$ cat src/rtl/shared_reg_arbiter_if.sv
// rtl/shared_reg_arbiter_if.sv - requester-side bus of the shared register arbiter
interface shared_reg_arbiter_if #(
    parameter int NUM_REQ = 4,
    parameter int DATA_W  = 8
);
    logic [NUM_REQ-1:0]        req_i;
    logic [NUM_REQ*DATA_W-1:0] data_i;
    logic [NUM_REQ-1:0]        gnt_o;
    logic [NUM_REQ-1:0]        ack_o;
    logic [DATA_W-1:0]         q_o;
    logic                      q_valid_o;
    logic                      busy_o;

    modport master (
        output req_i, data_i,
        input  gnt_o, ack_o, q_o, q_valid_o, busy_o
    );

    modport slave (
        input  req_i, data_i,
        output gnt_o, ack_o, q_o, q_valid_o, busy_o
    );
endinterface

$ cat src/rtl/shared_reg_arbiter.sv
// rtl/shared_reg_arbiter.sv - round-robin write arbiter for one shared register
module shared_reg_arbiter #(
    parameter int NUM_REQ = 4,
    parameter int DATA_W  = 8
) (
    input logic                 clk,
    input logic                 reset,
    shared_reg_arbiter_if.slave bus
);
    localparam int PTR_W = (NUM_REQ > 1) ? $clog2(NUM_REQ) : 1;
    localparam logic [PTR_W-1:0] LAST_IDX = PTR_W'(NUM_REQ - 1);

    typedef enum logic [1:0] {
        S_IDLE  = 2'd0,
        S_GRANT = 2'd1,
        S_ACK   = 2'd2
    } state_t;

    state_t               state_q, state_d;
    logic [PTR_W-1:0]     ptr_q, ptr_d;
    logic [PTR_W-1:0]     win_q, win_d;
    logic [NUM_REQ-1:0]   gnt_q, gnt_d;
    logic [NUM_REQ-1:0]   ack_q, ack_d;
    logic [DATA_W-1:0]    q_q, q_d;
    logic                 qv_q, qv_d;

    logic                 rr_hit;
    logic [PTR_W-1:0]     rr_idx;
    logic [PTR_W-1:0]     cand_idx;
    int                   cand;

    // Search starts at ptr and wraps explicitly so non-power-of-2 NUM_REQ works.
    always_comb begin
        rr_hit   = 1'b0;
        rr_idx   = '0;
        cand     = 0;
        cand_idx = '0;
        for (int i = 0; i < NUM_REQ; i++) begin
            cand = int'(ptr_q) + i;
            if (cand >= NUM_REQ) begin
                cand = cand - NUM_REQ;
            end
            cand_idx = PTR_W'(cand);
            if (!rr_hit && bus.req_i[cand_idx]) begin
                rr_hit = 1'b1;
                rr_idx = cand_idx;
            end
        end
    end

    always_comb begin
        state_d = state_q;
        ptr_d   = ptr_q;
        win_d   = win_q;
        gnt_d   = gnt_q;
        ack_d   = '0;
        q_d     = q_q;
        qv_d    = qv_q;
        case (state_q)
            S_IDLE: begin
                if (rr_hit) begin
                    win_d   = rr_idx;
                    gnt_d   = {{(NUM_REQ-1){1'b0}}, 1'b1} << rr_idx;
                    state_d = S_GRANT;
                end
            end
            S_GRANT: begin
                gnt_d = '0;
                // A withdrawn request abandons the slot without moving the pointer.
                if (bus.req_i[win_q]) begin
                    q_d     = bus.data_i[win_q*DATA_W +: DATA_W];
                    ack_d   = gnt_q;
                    qv_d    = 1'b1;
                    ptr_d   = (win_q == LAST_IDX) ? '0 : win_q + 1'b1;
                    state_d = S_ACK;
                end else begin
                    state_d = S_IDLE;
                end
            end
            S_ACK: begin
                state_d = S_IDLE;
            end
            default: begin
                gnt_d   = '0;
                state_d = S_IDLE;
            end
        endcase
    end

    always_ff @(posedge clk or negedge reset) begin
        if (!reset) begin
            state_q <= S_IDLE;
            ptr_q   <= '0;
            win_q   <= '0;
            gnt_q   <= '0;
            ack_q   <= '0;
            q_q     <= '0;
            qv_q    <= 1'b0;
        end else begin
            state_q <= state_d;
            ptr_q   <= ptr_d;
            win_q   <= win_d;
            gnt_q   <= gnt_d;
            ack_q   <= ack_d;
            q_q     <= q_d;
            qv_q    <= qv_d;
        end
    end

    assign bus.gnt_o     = gnt_q;
    assign bus.ack_o     = ack_q;
    assign bus.q_o       = q_q;
    assign bus.q_valid_o = qv_q;
    assign bus.busy_o    = (state_q != S_IDLE);

    a_gnt_ack_excl: assert property (@(posedge clk) disable iff (!reset)
        !((|gnt_q) && (|ack_q)));
    a_gnt_onehot0: assert property (@(posedge clk) disable iff (!reset)
        $onehot0(gnt_q));
    a_ack_onehot0: assert property (@(posedge clk) disable iff (!reset)
        $onehot0(ack_q));
endmodule

$ cat src/flat_wrapper.sv
// flat-port wrapper written by rule: the top's interface ports become plain ports
module shared_reg_arbiter_flat 
#(
    parameter int NUM_REQ = 4,
    parameter int DATA_W  = 8
)
  (clk, reset, bus_req_i, bus_data_i, bus_gnt_o, bus_ack_o, bus_q_o, bus_q_valid_o, bus_busy_o);
  shared_reg_arbiter_if #(.NUM_REQ(NUM_REQ), .DATA_W(DATA_W)) bus_i ();
  input logic clk;
  input logic reset;
  input wire logic [$bits(bus_i.req_i)-1:0] bus_req_i;
  input wire logic [$bits(bus_i.data_i)-1:0] bus_data_i;
  output wire logic [$bits(bus_i.gnt_o)-1:0] bus_gnt_o;
  output wire logic [$bits(bus_i.ack_o)-1:0] bus_ack_o;
  output wire logic [$bits(bus_i.q_o)-1:0] bus_q_o;
  output wire logic [$bits(bus_i.q_valid_o)-1:0] bus_q_valid_o;
  output wire logic [$bits(bus_i.busy_o)-1:0] bus_busy_o;
  assign bus_i.req_i = bus_req_i;
  assign bus_i.data_i = bus_data_i;
  assign bus_gnt_o = bus_i.gnt_o;
  assign bus_ack_o = bus_i.ack_o;
  assign bus_q_o = bus_i.q_o;
  assign bus_q_valid_o = bus_i.q_valid_o;
  assign bus_busy_o = bus_i.busy_o;
  shared_reg_arbiter #(.NUM_REQ(NUM_REQ), .DATA_W(DATA_W)) u_core (.clk(clk), .reset(reset), .bus(bus_i));
endmodule
$ cat config.mk
export PLATFORM = ihp-sg13g2
export DESIGN_NAME = shared_reg_arbiter_flat
export DESIGN_NICKNAME = d
export VERILOG_FILES = /design/src/rtl/shared_reg_arbiter_if.sv /design/src/rtl/shared_reg_arbiter.sv /design/src/flat_wrapper.sv
export SDC_FILE = /design/constraint.sdc
export NUM_CORES = 1
export LEC_CHECK = 0
export BUFFER_PORTS_ARGS = -buffer_cell sg13g2_buf_2
export CAP_MARGIN = 20
export CORE_MARGIN = 35
export CORE_UTILIZATION = 40
export CTS_CLUSTER_SIZE = 5
export DETAILED_ROUTE_END_ITERATION = 8
export GPL_TIMING_DRIVEN = 0
export PLACE_DENSITY = 0.68
export RECOVER_POWER = 25
export SLEW_MARGIN = 40
export SYNTH_ARGS = -nofsm -noshare
export SYNTH_HDL_FRONTEND = slang
export SYNTH_SLANG_ARGS = --single-unit
$ cat constraint.sdc
create_clock -name clk -period 1.35 [get_ports clk]
set_input_delay 0.27 -clock clk [delete_from_list [all_inputs] [get_ports clk]]
set_output_delay 0.27 -clock clk [all_outputs]
set_load 0.005 [all_outputs]
$ cat ihp-sg13g2_excerpts/config.mk
# Some lines of ihp-sg13g2/config.mk
# The design's config.mk overrides what is set with ?=.
export DONT_USE_CELLS += \
sg13g2_lgcp_1 \
sg13g2_sighold \
sg13g2_slgcp_1 \
sg13g2_dfrbp_2
export CORE_MARGIN ?= 17.5
export PLACE_DENSITY ?= 0.65
export MIN_ROUTING_LAYER    ?= Metal2
export MAX_ROUTING_LAYER    ?= Metal5
$ cat ihp-sg13g2_excerpts/tech.lef
# Some lines of ihp-sg13g2/lef/sg13g2_tech.lef
LAYER Metal2
  TYPE ROUTING ;
  DIRECTION VERTICAL ;
  PITCH 0.48 ;
  WIDTH 0.20 ;
END Metal2
LAYER Metal3
  TYPE ROUTING ;
  DIRECTION HORIZONTAL ;
  PITCH 0.42 ;
  WIDTH 0.20 ;
END Metal3
LAYER Metal4
  TYPE ROUTING ;
  DIRECTION VERTICAL ;
  PITCH 0.48 ;
  WIDTH 0.20 ;
END Metal4
LAYER Metal5
  TYPE ROUTING ;
  DIRECTION HORIZONTAL ;
  PITCH 0.42 ;
  WIDTH 0.20 ;
END Metal5
# Some lines of ihp-sg13g2/lef/sg13g2_stdcell.lef
SITE CoreSite
  CLASS CORE ;
  SIZE 0.48 BY 3.78 ;
END CoreSite
$ cat ihp-sg13g2_excerpts/setRC.tcl
# Some lines of ihp-sg13g2/setRC.tcl
# kohm/um and pF/um, for estimates until the routed wires are extracted.
set_layer_rc -layer Metal2 -resistance 2.53519E-03 -capacitance 1.69121E-04
set_layer_rc -layer Metal3 -resistance 1.54329E-03 -capacitance 1.82832E-04
set_layer_rc -layer Metal4 -resistance 6.31424E-04 -capacitance 1.66454E-04
set_layer_rc -layer Metal5 -resistance 6.84051E-04 -capacitance 8.57431E-05
set_wire_rc -signal -resistance 2.07259E-03 -capacitance 1.73072E-04
set_wire_rc -clock -resistance 2.48603E-03 -capacitance 1.44812E-04
$ cat ihp-sg13g2_excerpts/cells.lib
/* An excerpt, not the whole library; the values are those that the flow read. It holds, for a
   selection of cell families, the type with the most total area after synthesis of run 1. Some
   cells of the worst setup path after layout of run 1 are included. Some of that path's arcs have
   their delay table, with only the index points near the path's slews and loads. Of an arc's
   conditions, only those that set its delay on the path are kept. Further tables are examples, with
   their first few index points only. Everything else is left out. */
/* ihp-sg13g2/lib/sg13g2_stdcell_typ_1p20V_25C.lib */
library (sg13g2_stdcell_typ_1p20V_25C) {
  delay_model : table_lookup;
  capacitive_load_unit (1,pf);
  leakage_power_unit : "1pW";
  time_unit : "1ns";
  voltage_unit : "1V";
  nom_temperature : 25;
  nom_voltage : 1.2;
  operating_conditions (sg13g2_stdcell_typ_1p20V_25C) {
    process : 1;
    temperature : 25;
    voltage : 1.2;
  }
  power_lut_template (POWER_7x7ds1) {
    variable_1 : input_transition_time;
    variable_2 : total_output_net_capacitance;
  }
  lu_table_template (TIMING_DELAY_7x7ds1) {
    variable_1 : input_net_transition;
    variable_2 : total_output_net_capacitance;
  }
  power_lut_template (passive_POWER_7x1ds1) {
    variable_1 : input_transition_time;
  }
  cell (sg13g2_a21oi_1) {
    area : 9.072;
    cell_leakage_power : 114.477;
    pin (Y) {
      direction : "output";
      function : "!((A1*A2)+B1)";
    }
    pin (A1) {
      direction : "input";
      capacitance : 0.00301392;
    }
    pin (A2) {
      direction : "input";
      capacitance : 0.00304949;
    }
    pin (B1) {
      direction : "input";
      capacitance : 0.00287829;
    }
  }
  cell (sg13g2_buf_1) {
    area : 7.2576;
    pin (X) {
      direction : "output";
      function : "A";
      timing () {
        related_pin : "A";
        timing_sense : positive_unate;
        timing_type : combinational;
        cell_rise (TIMING_DELAY_7x7ds1) {
          index_1 ("0.0186, 0.0966, 0.174, 0.3294");
          index_2 ("0.001, 0.0234, 0.039, 0.0648");
          values ( \
            "0.0497009, 0.115315, 0.158891, 0.230819", \
            "0.0829743, 0.149228, 0.192875, 0.26469", \
            "0.103788, 0.170779, 0.214343, 0.286279", \
            "0.132908, 0.202704, 0.246186, 0.317797" \
          );
        }
      }
    }
    pin (A) {
      direction : "input";
      capacitance : 0.00226339;
    }
  }
  cell (sg13g2_buf_2) {
    area : 9.072;
    pin (X) {
      direction : "output";
      function : "A";
      timing () {
        related_pin : "A";
        timing_sense : positive_unate;
        timing_type : combinational;
        cell_rise (TIMING_DELAY_7x7ds1) {
          index_1 ("0.0966, 0.174");
          index_2 ("0.078, 0.1296");
          values ( \
            "0.20844, 0.280341", \
            "0.234213, 0.306203" \
          );
        }
      }
    }
    pin (A) {
      direction : "input";
      capacitance : 0.00261926;
    }
  }
  cell (sg13g2_dfrbpq_1) {
    area : 48.9888;
    cell_leakage_power : 510.516;
    pin (Q) {
      direction : "output";
      function : "IQ";
      timing () {
        related_pin : "CLK";
        timing_sense : non_unate;
        timing_type : rising_edge;
        cell_rise (TIMING_DELAY_7x7ds1) {
          index_1 ("0.0186, 0.0966");
          index_2 ("0.001, 0.0234");
          values ( \
            "0.156312, 0.221556", \
            "0.193883, 0.259702" \
          );
        }
      }
    }
    pin (CLK) {
      direction : "input";
      capacitance : 0.00276968;
      internal_power () {
        rise_power (passive_POWER_7x1ds1) {
          index_1 ("0.0186, 0.0966, 0.174");
          values ( \
            "0.0110468, 0.0106605, 0.0106869" \
          );
        }
      }
    }
    pin (D) {
      direction : "input";
      capacitance : 0.00141962;
    }
    pin (RESET_B) {
      direction : "input";
      capacitance : 0.00508666;
    }
    ff (IQ,IQN) {
      clear : "RESET_B'";
      clocked_on : "CLK";
      next_state : "D";
    }
  }
  cell (sg13g2_mux2_1) {
    area : 18.144;
    pin (X) {
      direction : "output";
      function : "(!S*A0)+(S*A1)";
      timing () {
        related_pin : "A1";
        timing_sense : positive_unate;
        timing_type : combinational;
        cell_fall (TIMING_DELAY_7x7ds1) {
          index_1 ("0.0186, 0.0966, 0.174");
          index_2 ("0.001, 0.0234, 0.039");
          values ( \
            "0.0969935, 0.171768, 0.209285", \
            "0.128675, 0.204437, 0.242149", \
            "0.152699, 0.230586, 0.268573" \
          );
        }
      }
    }
    pin (A0) {
      direction : "input";
      capacitance : 0.00278055;
    }
    pin (A1) {
      direction : "input";
      capacitance : 0.00288461;
    }
    pin (S) {
      direction : "input";
      capacitance : 0.00505031;
    }
  }
  cell (sg13g2_mux4_1) {
    area : 38.1024;
    cell_leakage_power : 464.975;
    pin (X) {
      direction : "output";
      function : "(A0*(!S0*!S1))+(A1*(S0*!S1))+(A2*(!S0*S1))+(A3*(S0*S1))";
      timing () {
        related_pin : "S0";
        timing_sense : negative_unate;
        timing_type : combinational;
        when : "(A2 * !A3 * S1)";
        cell_fall (TIMING_DELAY_7x7ds1) {
          index_1 ("0.0966, 0.174, 0.3294, 0.6408");
          index_2 ("0.001, 0.0234");
          values ( \
            "0.234428, 0.315231", \
            "0.259685, 0.3404", \
            "0.296848, 0.377372", \
            "0.352369, 0.433161" \
          );
        }
      }
      internal_power () {
        related_pin : "S1";
        rise_power (POWER_7x7ds1) {
          index_1 ("0.0186, 0.0966, 0.174");
          index_2 ("0.001, 0.0234, 0.039");
          values ( \
            "0.00743647, 0.00773567, 0.00778137", \
            "0.00772987, 0.00809227, 0.00811607", \
            "0.00800182, 0.00827592, 0.00834792" \
          );
        }
      }
    }
    pin (A0) {
      direction : "input";
      capacitance : 0.0027824;
    }
    pin (A1) {
      direction : "input";
      capacitance : 0.00275974;
    }
    pin (A2) {
      direction : "input";
      capacitance : 0.00278105;
    }
    pin (A3) {
      direction : "input";
      capacitance : 0.00284281;
    }
    pin (S0) {
      direction : "input";
      capacitance : 0.00824878;
    }
    pin (S1) {
      direction : "input";
      capacitance : 0.00501805;
    }
  }
}
; Use of the excerpt's cells after synthesis of run 1
[synth_cells_by_type]
columns = cell_type, count, total_area_um2
row1 = dfrbpq_1, 23, 1126.7
row2 = mux4_1, 8, 304.8
row3 = mux2_1, 10, 181.4
row4 = a21oi_1, 8, 72.6
row5 = buf_1, 4, 29.0
row6 = other types (18), 44, 428.2
row7 = all cells, 97, 2142.8

; Cell delays on the worst setup path of the routed design of run 1
; Loads are pin plus wire capacitance. Wire resistance can move a delay away from a plain table lookup.
[layout_path_start]
path_type = reg2reg
launch_clk_at_ns = 0.1834
[layout_path_arcs]
columns = cell_type, pins, edge_in_out, wire_delay_in_ns, input_transition_ns, load_cap_pF, arc_delay_ns, out_arrival_ns
row1 = dfrbpq_1, CLK to Q, rise to rise, 0.0000, 0.0407, 0.0045, 0.1773, 0.3607
row2 = buf_1, A to X, rise to rise, 0.0000, 0.0298, 0.0254, 0.1258, 0.4864
row3 = buf_1, A to X, rise to rise, 0.0001, 0.1096, 0.0300, 0.1710, 0.6576
row4 = buf_2, A to X, rise to rise, 0.0004, 0.1282, 0.0829, 0.2252, 0.8831
row5 = mux4_1, S0 to X, rise to fall, 0.0012, 0.1747, 0.0049, 0.2739, 1.1583
row6 = mux2_1, A1 to X, fall to fall, 0.0000, 0.0457, 0.0046, 0.1199, 1.2782
[layout_capture]
arrival_time_ns = 1.2783
required_ns = 1.4191
setup_slack_ns = 0.1408

==> impl_metrics.env, run 1 <==
export IMPL_status="finished, final reports clean"
export IMPL_grt_overflow=0
export IMPL_start_util_pct=43.17
export IMPL_num_vias=982
export IMPL_place_ws_ps=-269.4
export IMPL_fin_skew_ps=1.395
export IMPL_worstSkewPairLatency_ps=180
export IMPL_multi_input_area_um2=941.7
export IMPL_dp_hpwl_um=5055
export IMPL_drt_iter0_drc=17
export IMPL_grt_pass1_vias=1071
export IMPL_setup_violations=0
export IMPL_htree_levels=2
export IMPL_arrival_ps=1280
export IMPL_rsz0062_at_grt="false"
export IMPL_synth_cell_types=23
export IMPL_grt_antenna_before_repair=0
export IMPL_clkTransAtPathRegs_ps=40
export IMPL_cts_root_buf="buf_4"
export IMPL_netlist_area_um2=2143
export IMPL_synth_comb_area_leader="multiplexers"
export IMPL_yosysSeqAreaShare_pct=52.58
export IMPL_synth_compound_area_share_pct=4.657
export IMPL_cts_max_path_buffers=2
export IMPL_layout_commonest_cell="buf_2"
export IMPL_fin_util_pct=56.62
export IMPL_grt_max_degree=9
export IMPL_wire_per_inst_um=35.60
export IMPL_synth_avg_cell_area_um2=22.09
export IMPL_drc=0
export IMPL_core_region_area_um2=4964
export IMPL_wl_um=5981
export IMPL_slew_violations=0
export IMPL_synth_mux_area_share_pct=23.62
export IMPL_grt_usage_pct=3.923
export IMPL_critical_path_class="flip-flop to flip-flop"
export IMPL_ys_ff_latch=23
export IMPL_hold_path_class="flip-flop to flip-flop"
export IMPL_antenna_cells=0
export IMPL_grt_pass1_wl_um=8294
export IMPL_dp_cells=159
export IMPL_die_w_um=143.2
export IMPL_fin_cells=168
export IMPL_hold_violations=0
export IMPL_leakagePower_nw=152.1
export IMPL_fillers=272
export IMPL_area_delta_synth_final_pct=31.16
export IMPL_worstMarginPinSlew_ps=249.8
export IMPL_pwr_density_cell_nw_per_um2=1023
export IMPL_postLayoutCellArea_um2=2811
export IMPL_cts_tree="done"
export IMPL_dpl_cell_area_um2=2693
export IMPL_end_kind="flip-flop"
export IMPL_clkSinkCount=23
export IMPL_fmax_ghz=0.8270
export IMPL_dieArea_um2=20500
export IMPL_yosys_warnings=1
export IMPL_hold_slack_ps=284.1
export IMPL_rows=18
export IMPL_synth_nets=135
export IMPL_power_mw=2.876
export IMPL_layout_common_cells="buf_2, dfrbpq_1, buf_1"
export IMPL_max_slew_margin_rel_pct=90.04
export IMPL_detail_route_antenna_nets=0
export IMPL_regArea_um2=1127
export IMPL_start_kind="flip-flop"
export IMPL_finalCriticalPeriod_ps=1209
export IMPL_netlist_instances=97
export IMPL_postLayoutSetupSlackWorst_ps=140.8
export IMPL_portBuffers=55
export IMPL_final_nets=207
export IMPL_yosys_area_share_simple_pct=14.99
export IMPL_critPathRequiredTime_ps=1420
export IMPL_drv_fanout=0
export IMPL_cp_max_fo=8
export IMPL_io_pins=56
export IMPL_cts_buffers=5
export IMPL_tap_cells=0
export IMPL_die_h_um=143.2
export IMPL_place_gp_congestion=0.5215
export IMPL_ir_drop_v=0.009973
export IMPL_cap_violations=0
export IMPL_viasPerCell=5.845
export IMPL_layout_drive_gt1_share_pct=39.29
export IMPL_finalCritPeriodShare_pct=89.57
export IMPL_synth_xor_xnor_area_share_pct=0.6774
export IMPL_drt_pass1_iter_count=4
export IMPL_finalSetupTns_ps=0
metal layers:
| layer | global-route usage (%) | wire [um] | part of all wire, % |
|---|---|---|---|
| Metal5 | 0 | 0 | 0 |
| Metal2 | 11.15 | 3713 | 62 |
| Metal3 | 5.190 | 2221 | 37 |
| Metal4 | 0 | 45 | 0.75 |
layout make-up:
class	instances	area share [%]
multi-input combinational	65	33.51
clock inverter	1	0.1937
clock buffer	5	2.582
timing repair buffer	65	20.98
buffer	5	1.872
inverter	4	0.7747
sequential	23	40.09
sequential cells by signal, summed over array words and instances, names as in the netlist:
name                  cells
u_core.bus.gnt_o          4
u_core.ptr_q              2
u_core.bus.ack_o          4
u_core.win_q              2
u_core.bus.q_valid_o      1
u_core.bus.q_o            8
u_core.state_q            2
report_power, final:
part / total (mW) / switching [mW] / internal, mW
Clock: 0.272 / 0.134 / 0.138
Sequential: 1.42 / 0.115 / 1.30
Combinational: 1.18 / 0.478 / 0.706
cells by family (layout without fill, tap and decap cells):
family	count (synthesis)	in the layout
flip-flops	23	23
buffers and inverters	9	80
multiplexers	19	19
AO/OA/AOI/OAI	11	11
AND/OR/NAND/NOR	34	34
XOR/XNOR	1	1
cells in the mapped netlist:
| cell type | count | area (um^2) |
|---|---|---|
| nand4_1 | 1 | 10.89 |
| buf_8 | 1 | 23.59 |
| xnor2_1 | 1 | 14.52 |
| nand2_1 | 7 | 50.80 |
| nor3_1 | 1 | 9.072 |
| nor2b_2 | 1 | 12.70 |
| nor4_1 | 1 | 10.89 |
| mux4_1 | 8 | 304.8 |
| nand3b_1 | 2 | 25.40 |
| nor4_2 | 1 | 21.77 |
| nor2_1 | 5 | 36.29 |
| mux2_1 | 10 | 181.4 |
| or3_1 | 2 | 25.40 |
| buf_1 | 4 | 29.03 |
| nand2b_1 | 3 | 27.22 |
| inv_1 | 4 | 21.77 |
| nand3_1 | 4 | 36.29 |
| o21ai_1 | 3 | 27.22 |
| a21oi_1 | 8 | 72.58 |
| dfrbpq_1 | 23 | 1127 |
| and2_1 | 4 | 36.29 |
| mux2_2 | 1 | 19.96 |
| or2_1 | 2 | 18.14 |
timing repair:
action / CTS / global route
gates resized for setup: 0 / 1
pin swaps: 1 / 0
setup buffers: 3 / 0
setup endpoints to repair: 8 / 5
hold buffers: 0 / 0
worst max-delay path, stage by stage, from the launching register on:
cell,delay [ps]
dfrbpq_1,180
buf_1,130
buf_1,170
buf_2,230
mux4_1,270
mux2_1,120
final timing paths:
| path | depth (start not counted) | startpoint | end | slack [ps] |
|---|---|---|---|---|
| hold / removal | 1 | u_core.bus.gnt_o[0] | u_core.bus.ack_o[0] | 280 |
| hold reg to reg | 1 | u_core.bus.gnt_o[0] | u_core.bus.ack_o[0] | 280 |
| min in group asynchronous | 2 | reset | u_core.bus.q_o[4] | 390 |
| setup reg to reg | 5 | u_core.win_q[0] | u_core.bus.q_o[2] | 140 |
| setup / recovery | 5 | u_core.win_q[0] | u_core.bus.q_o[2] | 140 |
| max in group asynchronous | 3 | reset | u_core.win_q[1] | 660 |
Note: power is estimated with default switching activity, not from simulation.
==> run 2: changes to the inputs <==
Settings changed: PLACE_DENSITY 0.68 to 0.65, TNS_END_PERCENT from default to 30.
==> run 2 against run 1 <==
Via count decreased by 1.8%; routed wire length decreased by 1.8%; setup slack improved by 20 ps; sequential cell count unchanged; fmax increased by 1.7%; largest power group unchanged.
==> impl_metrics.env, run 2 (synthesis gave the netlist of run 1 again) <==
export IMPL_worstMarginPinSlew_ps=261.8
export IMPL_r2r_slack_ps=160
export IMPL_largest_register_ffs=8
export IMPL_status="finished, final reports clean"
export IMPL_dieArea_um2=20500
export IMPL_tap_cells=0
export IMPL_dr_wl_metal3_um=2446
export IMPL_multi_input_area_um2=941.7
export IMPL_cp_slowest_stage_delay_ps=270
export IMPL_grt_pass1_vias=1039
export IMPL_finalCritPeriodShare_pct=88.07
export IMPL_cts_tree="done"
export IMPL_portBuffers=55
export IMPL_cap_violations=0
export IMPL_ir_drop_v=0.005031
export IMPL_holdBufCountCts=0
export IMPL_grt_overflow=0
export IMPL_detail_route_antenna_nets=0
export IMPL_regArea_um2=1127
export IMPL_wire_per_inst_um=34.96
export IMPL_rr_endpoint="u_core.bus.q_o[3]"
export IMPL_arrival_ps=1260
export IMPL_pwr_density_cell_nw_per_um2=1019
export IMPL_cp_max_fo=8
export IMPL_layout_commonest_cell="buf_2"
export IMPL_drc=0
export IMPL_worst_path_buf_inv=3
export IMPL_crit_family="buffers and inverters"
export IMPL_wl_metal2_um=3424
export IMPL_cts_root_buf="buf_4"
export IMPL_cts_max_path_buffers=2
export IMPL_fillers=279
export IMPL_grt_antenna_before_repair=0
export IMPL_io_pins=56
export IMPL_clkSinkCount=23
export IMPL_start_kind="flip-flop"
export IMPL_hold_violations=0
export IMPL_layout_common_cells="buf_2, dfrbpq_1, buf_1"
export IMPL_htree_levels=2
export IMPL_rows=18
export IMPL_crit_top_cell="buf_1"
export IMPL_grt_pass1_wl_um=8186
export IMPL_hold_slack_ps=285.7
export IMPL_end_kind="flip-flop"
export IMPL_die_w_um=143.2
export IMPL_final_nets=207
export IMPL_wl_um=5874
export IMPL_num_vias=964
export IMPL_critical_path_class="flip-flop to flip-flop"
export IMPL_cts_buffers=5
export IMPL_viasPerCell=5.738
export IMPL_wl_metal4_um=3
export IMPL_max_slew_margin_rel_pct=89.56
export IMPL_power_mw=2.850
export IMPL_timing_rr_start="u_core.win_q[0]"
export IMPL_die_h_um=143.2
export IMPL_cp_slowest_cell="mux4_1"
export IMPL_cp_endpoint="u_core.bus.q_o[3]"
export IMPL_finalCriticalPeriod_ps=1189
export IMPL_drt_pass1_iter_count=4
export IMPL_core_region_area_um2=4964
export IMPL_critPathRequiredTime_ps=1420
export IMPL_start_util_pct=43.17
export IMPL_worstSkewPairLatency_ps=190
export IMPL_fin_skew_ps=4.673
export IMPL_fmax_ghz=0.8411
export IMPL_grt_max_degree=9
export IMPL_leakagePower_nw=150.5
export IMPL_path_depth=5
export IMPL_rsz0062_at_grt="false"
export IMPL_clkTransAtPathRegs_ps=50
export IMPL_dp_hpwl_um=5092
export IMPL_slew_violations=0
export IMPL_setup_violations=0
export IMPL_drt_iter0_drc=14
export IMPL_hold_path_class="flip-flop to flip-flop"
export IMPL_drv_fanout=0
export IMPL_antenna_cells=0
export IMPL_startpoint="u_core.win_q[0]"
export IMPL_area_delta_synth_final_pct=30.57
export IMPL_grt_usage_pct=3.820
export IMPL_layout_drive_gt1_share_pct=39.88
export IMPL_crit_chain="buf_1, buf_1, buf_2, mux4_1, mux2_1"
export IMPL_r2r_cells=5
export IMPL_place_gp_congestion=0.5437
==> run 2: cell count changes in the layout (fill, tap and decap cells not counted) <==
cell and delta:
buf_1 -1, buf_8 -1, buf_2 +2
==> run 2: worst reg2reg max path, stage by stage, from the launching register on <==
cell and delay (ps):
dfrbpq_1 170, buf_1 120, buf_1 160, buf_2 220
mux4_1 280, mux2_1 120
==> run 2: metrics by stage <==
| step | setup slack, ps | setup TNS (ps) | instance area [um^2] | util (%) | cells |
|---|---|---|---|---|---|
| floorplan | 144.6 | 0 | 2143 | - | 97 |
| global placement | -98.34 | -239.3 | 2642 | 53.22 | 152 |
| detailed placement | -249.4 | -1812 | 2693 | 54.24 | 159 |
| CTS | 14.44 | 0 | 2796 | 56.32 | 168 |
| global route | 94.22 | 0 | 2798 | 56.36 | 168 |
| finish | 161.1 | 0 | 2798 | 56.36 | 168 |
==> run 2: area by class of cell <==
cell class | instances | share of cell area (%)
Clock buffer | 5 | 2.594
Inverter | 4 | 0.7782
Buffer | 5 | 1.881
Multi-Input combinational cell | 65 | 33.66
Timing Repair Buffer | 65 | 20.62
Clock inverter | 1 | 0.1946
Sequential cell | 23 | 40.27
==> run 2: how the worst min path moves through the flow <==
| stage | cells past startpoint | start | endpoint | slack [ps] |
|---|---|---|---|---|
| after global placement | 1 | u_core.bus.gnt_o[2] | u_core.bus.ack_o[2] | 280 |
| after floorplan | 1 | u_core.state_q[0] | u_core.bus.gnt_o[1] | 260 |
| final | 1 | u_core.bus.gnt_o[1] | u_core.bus.ack_o[1] | 290 |
| after detailed placement | 1 | u_core.bus.gnt_o[1] | u_core.bus.ack_o[1] | 280 |
| after CTS | 1 | u_core.bus.gnt_o[1] | u_core.bus.ack_o[1] | 290 |
| after global routing | 1 | u_core.bus.gnt_o[1] | u_core.bus.ack_o[1] | 300 |
==> run 2: routing by layer <==
| layer | share of wire [%] | track usage, % | vias up |
|---|---|---|---|
| Metal4 | 0.051 | 0 | 0 |
| Metal2 | 58 | 10.00 | 441 |
| Metal3 | 42 | 5.734 | 2 |
| Metal5 | 0 | 0 | - |
| Metal1 | - | - | 521 |
==> run 2: power breakdown <==
group	internal (mW)	switching, mW
Clock	0.139	0.143
Combinational	0.689	0.465
Sequential	1.30	0.111
Total	2.13	0.719
==> run 2: timing repair <==
action,in CTS,in global routing
gates resized for setup,0,1
pin swaps,1,0
setup buffers,3,0
endpoints found under the hold margin,0,0
endpoints found under the setup margin,8,5
==> run 3: changes to the inputs <==
Settings changed: CELL_PAD_IN_SITES_DETAIL_PLACEMENT from default to 1, CELL_PAD_IN_SITES_GLOBAL_PLACEMENT from default to 2, CORE_UTILIZATION 40 to 32, PLACE_DENSITY 0.65 to 0.78.
==> run 3 against run 2 <==
Via count is 0.21% lower; hold slack worse by 0.54 ps; clock skew is 3.7 ps lower; routed wire length is 3.0% higher; critical path depth stayed put; critical endpoint unchanged; critical path type unchanged.
==> impl_metrics.env, run 3 (synthesis gave the netlist of run 1 again) <==
export IMPL_grt_pass1_wl_um=8575
export IMPL_rsz0062_at_grt="false"
export IMPL_htree_levels=2
export IMPL_hold_slack_ps=285.2
export IMPL_cts_tree="done"
export IMPL_finalCriticalPeriod_ps=1187
export IMPL_antenna_cells=0
export IMPL_area_delta_synth_final_pct=29.72
export IMPL_drc=0
export IMPL_finalCritPeriodShare_pct=87.90
export IMPL_hold_path_class="flip-flop to flip-flop"
export IMPL_postLayoutCellArea_um2=2780
export IMPL_holdBufCountCts=0
export IMPL_slew_violations=0
export IMPL_worstSkewPairLatency_ps=190
export IMPL_fmax_ghz=0.8427
export IMPL_tap_cells=0
export IMPL_multi_input_area_um2=941.7
export IMPL_regArea_um2=1127
export IMPL_critical_path_class="flip-flop to flip-flop"
export IMPL_grt_pass1_vias=1059
export IMPL_clkTransAtPathRegs_ps=40
export IMPL_dieArea_um2=23050
export IMPL_wire_per_inst_um=36.45
export IMPL_max_slew_margin_rel_pct=89.51
export IMPL_die_w_um=151.8
export IMPL_fin_util_pct=45.06
export IMPL_power_mw=2.833
export IMPL_clkSinkCount=23
export IMPL_place_gp_congestion=0.5089
export IMPL_viasPerCell=5.795
export IMPL_fillers=428
export IMPL_drv_fanout=0
export IMPL_grt_max_degree=9
export IMPL_dp_cells=159
export IMPL_final_nets=205
export IMPL_drt_iter0_drc=19
export IMPL_detail_route_antenna_nets=0
export IMPL_hold_violations=0
export IMPL_layout_drive_gt1_share_pct=39.16
export IMPL_layout_common_cells="buf_2, dfrbpq_1, buf_1"
export IMPL_status="finished, final reports clean"
export IMPL_dp_hpwl_um=5277
export IMPL_finalSetupTns_ps=0
export IMPL_ir_drop_v=0.003832
export IMPL_wl_um=6050
export IMPL_cp_max_fo=8
export IMPL_layout_commonest_cell="buf_2"
export IMPL_num_vias=962
export IMPL_setup_violations=0
export IMPL_arrival_ps=1260
export IMPL_postLayoutSetupSlackWorst_ps=163.4
export IMPL_cap_violations=0
export IMPL_portBuffers=55
export IMPL_start_kind="flip-flop"
export IMPL_cts_buffers=5
export IMPL_grt_overflow=0
export IMPL_worstMarginPinSlew_ps=263.0
export IMPL_critPathRequiredTime_ps=1420
export IMPL_drt_pass1_iter_count=2
export IMPL_dpl_cell_area_um2=2693
export IMPL_largest_register_ffs=8
export IMPL_grt_usage_pct=3.454
export IMPL_start_util_pct=34.74
export IMPL_fin_cells=166
export IMPL_cts_max_path_buffers=2
export IMPL_place_ws_ps=-242.3
export IMPL_pwr_density_cell_nw_per_um2=1019
export IMPL_fin_skew_ps=0.9482
export IMPL_rows=20
export IMPL_die_h_um=151.8
export IMPL_core_region_area_um2=6169
export IMPL_grt_antenna_before_repair=0
export IMPL_cts_root_buf="buf_4"
export IMPL_end_kind="flip-flop"
export IMPL_leakagePower_nw=213.0
export IMPL_io_pins=56
-- run 3: cell count changes in the layout (fill, tap and decap cells not counted), sizes merged --
cell  previous run  this run
buf             75        73
-- run 3: where the power goes --
group          internal [mW]  total, mW  switching (mW)
clock                  0.139      0.281           0.142
sequential              1.30       1.42           0.113
combinational          0.673       1.13           0.462
total                   2.12       2.83           0.717
-- run 3: worst paths after layout --
check	depth (start not counted)	start	slack [ps]	end
setup reg to reg	5	u_core.win_q[0]	160	u_core.bus.q_o[3]
hold reg to reg	1	u_core.bus.gnt_o[2]	290	u_core.bus.ack_o[2]
min in group asynchronous	2	reset	370	u_core.win_q[1]
max in group asynchronous	3	reset	670	u_core.bus.q_o[2]
setup / recovery	5	u_core.win_q[0]	160	u_core.bus.q_o[3]
hold / removal	1	u_core.bus.gnt_o[2]	290	u_core.bus.ack_o[2]
-- run 3: cell type report --
class / count / area share (%)
Buffer: 5 / 1.893
Clock buffer: 5 / 2.611
Clock inverter: 1 / 0.1958
Inverter: 4 / 0.7833
Multi-Input combinational cell: 65 / 33.88
Sequential cell: 23 / 40.54
Timing Repair Buffer: 63 / 20.10
-- run 3: worst max-delay path, stage by stage (launching register included) --
cell and delay, ps:
dfrbpq_1 170, buf_1 130, buf_1 170, buf_2 210
mux4_1 270, mux2_1 110
-- run 3: timing repair --
action | 4_1_cts | 5_1_grt
setup buffers | 1 | 0
endpoints found under the setup margin | 7 | 5
resized for setup | 0 | 1
pin swaps | 1 | 0
-- run 3: per-layer routing --
layer | up-vias | routed length (um) | track usage, %
Metal1 | 517 | - | -
Metal2 | 443 | 3822 | 9.731
Metal3 | 2 | 2224 | 4.631
Metal4 | 0 | 2 | 0
Metal5 | - | 0 | 0
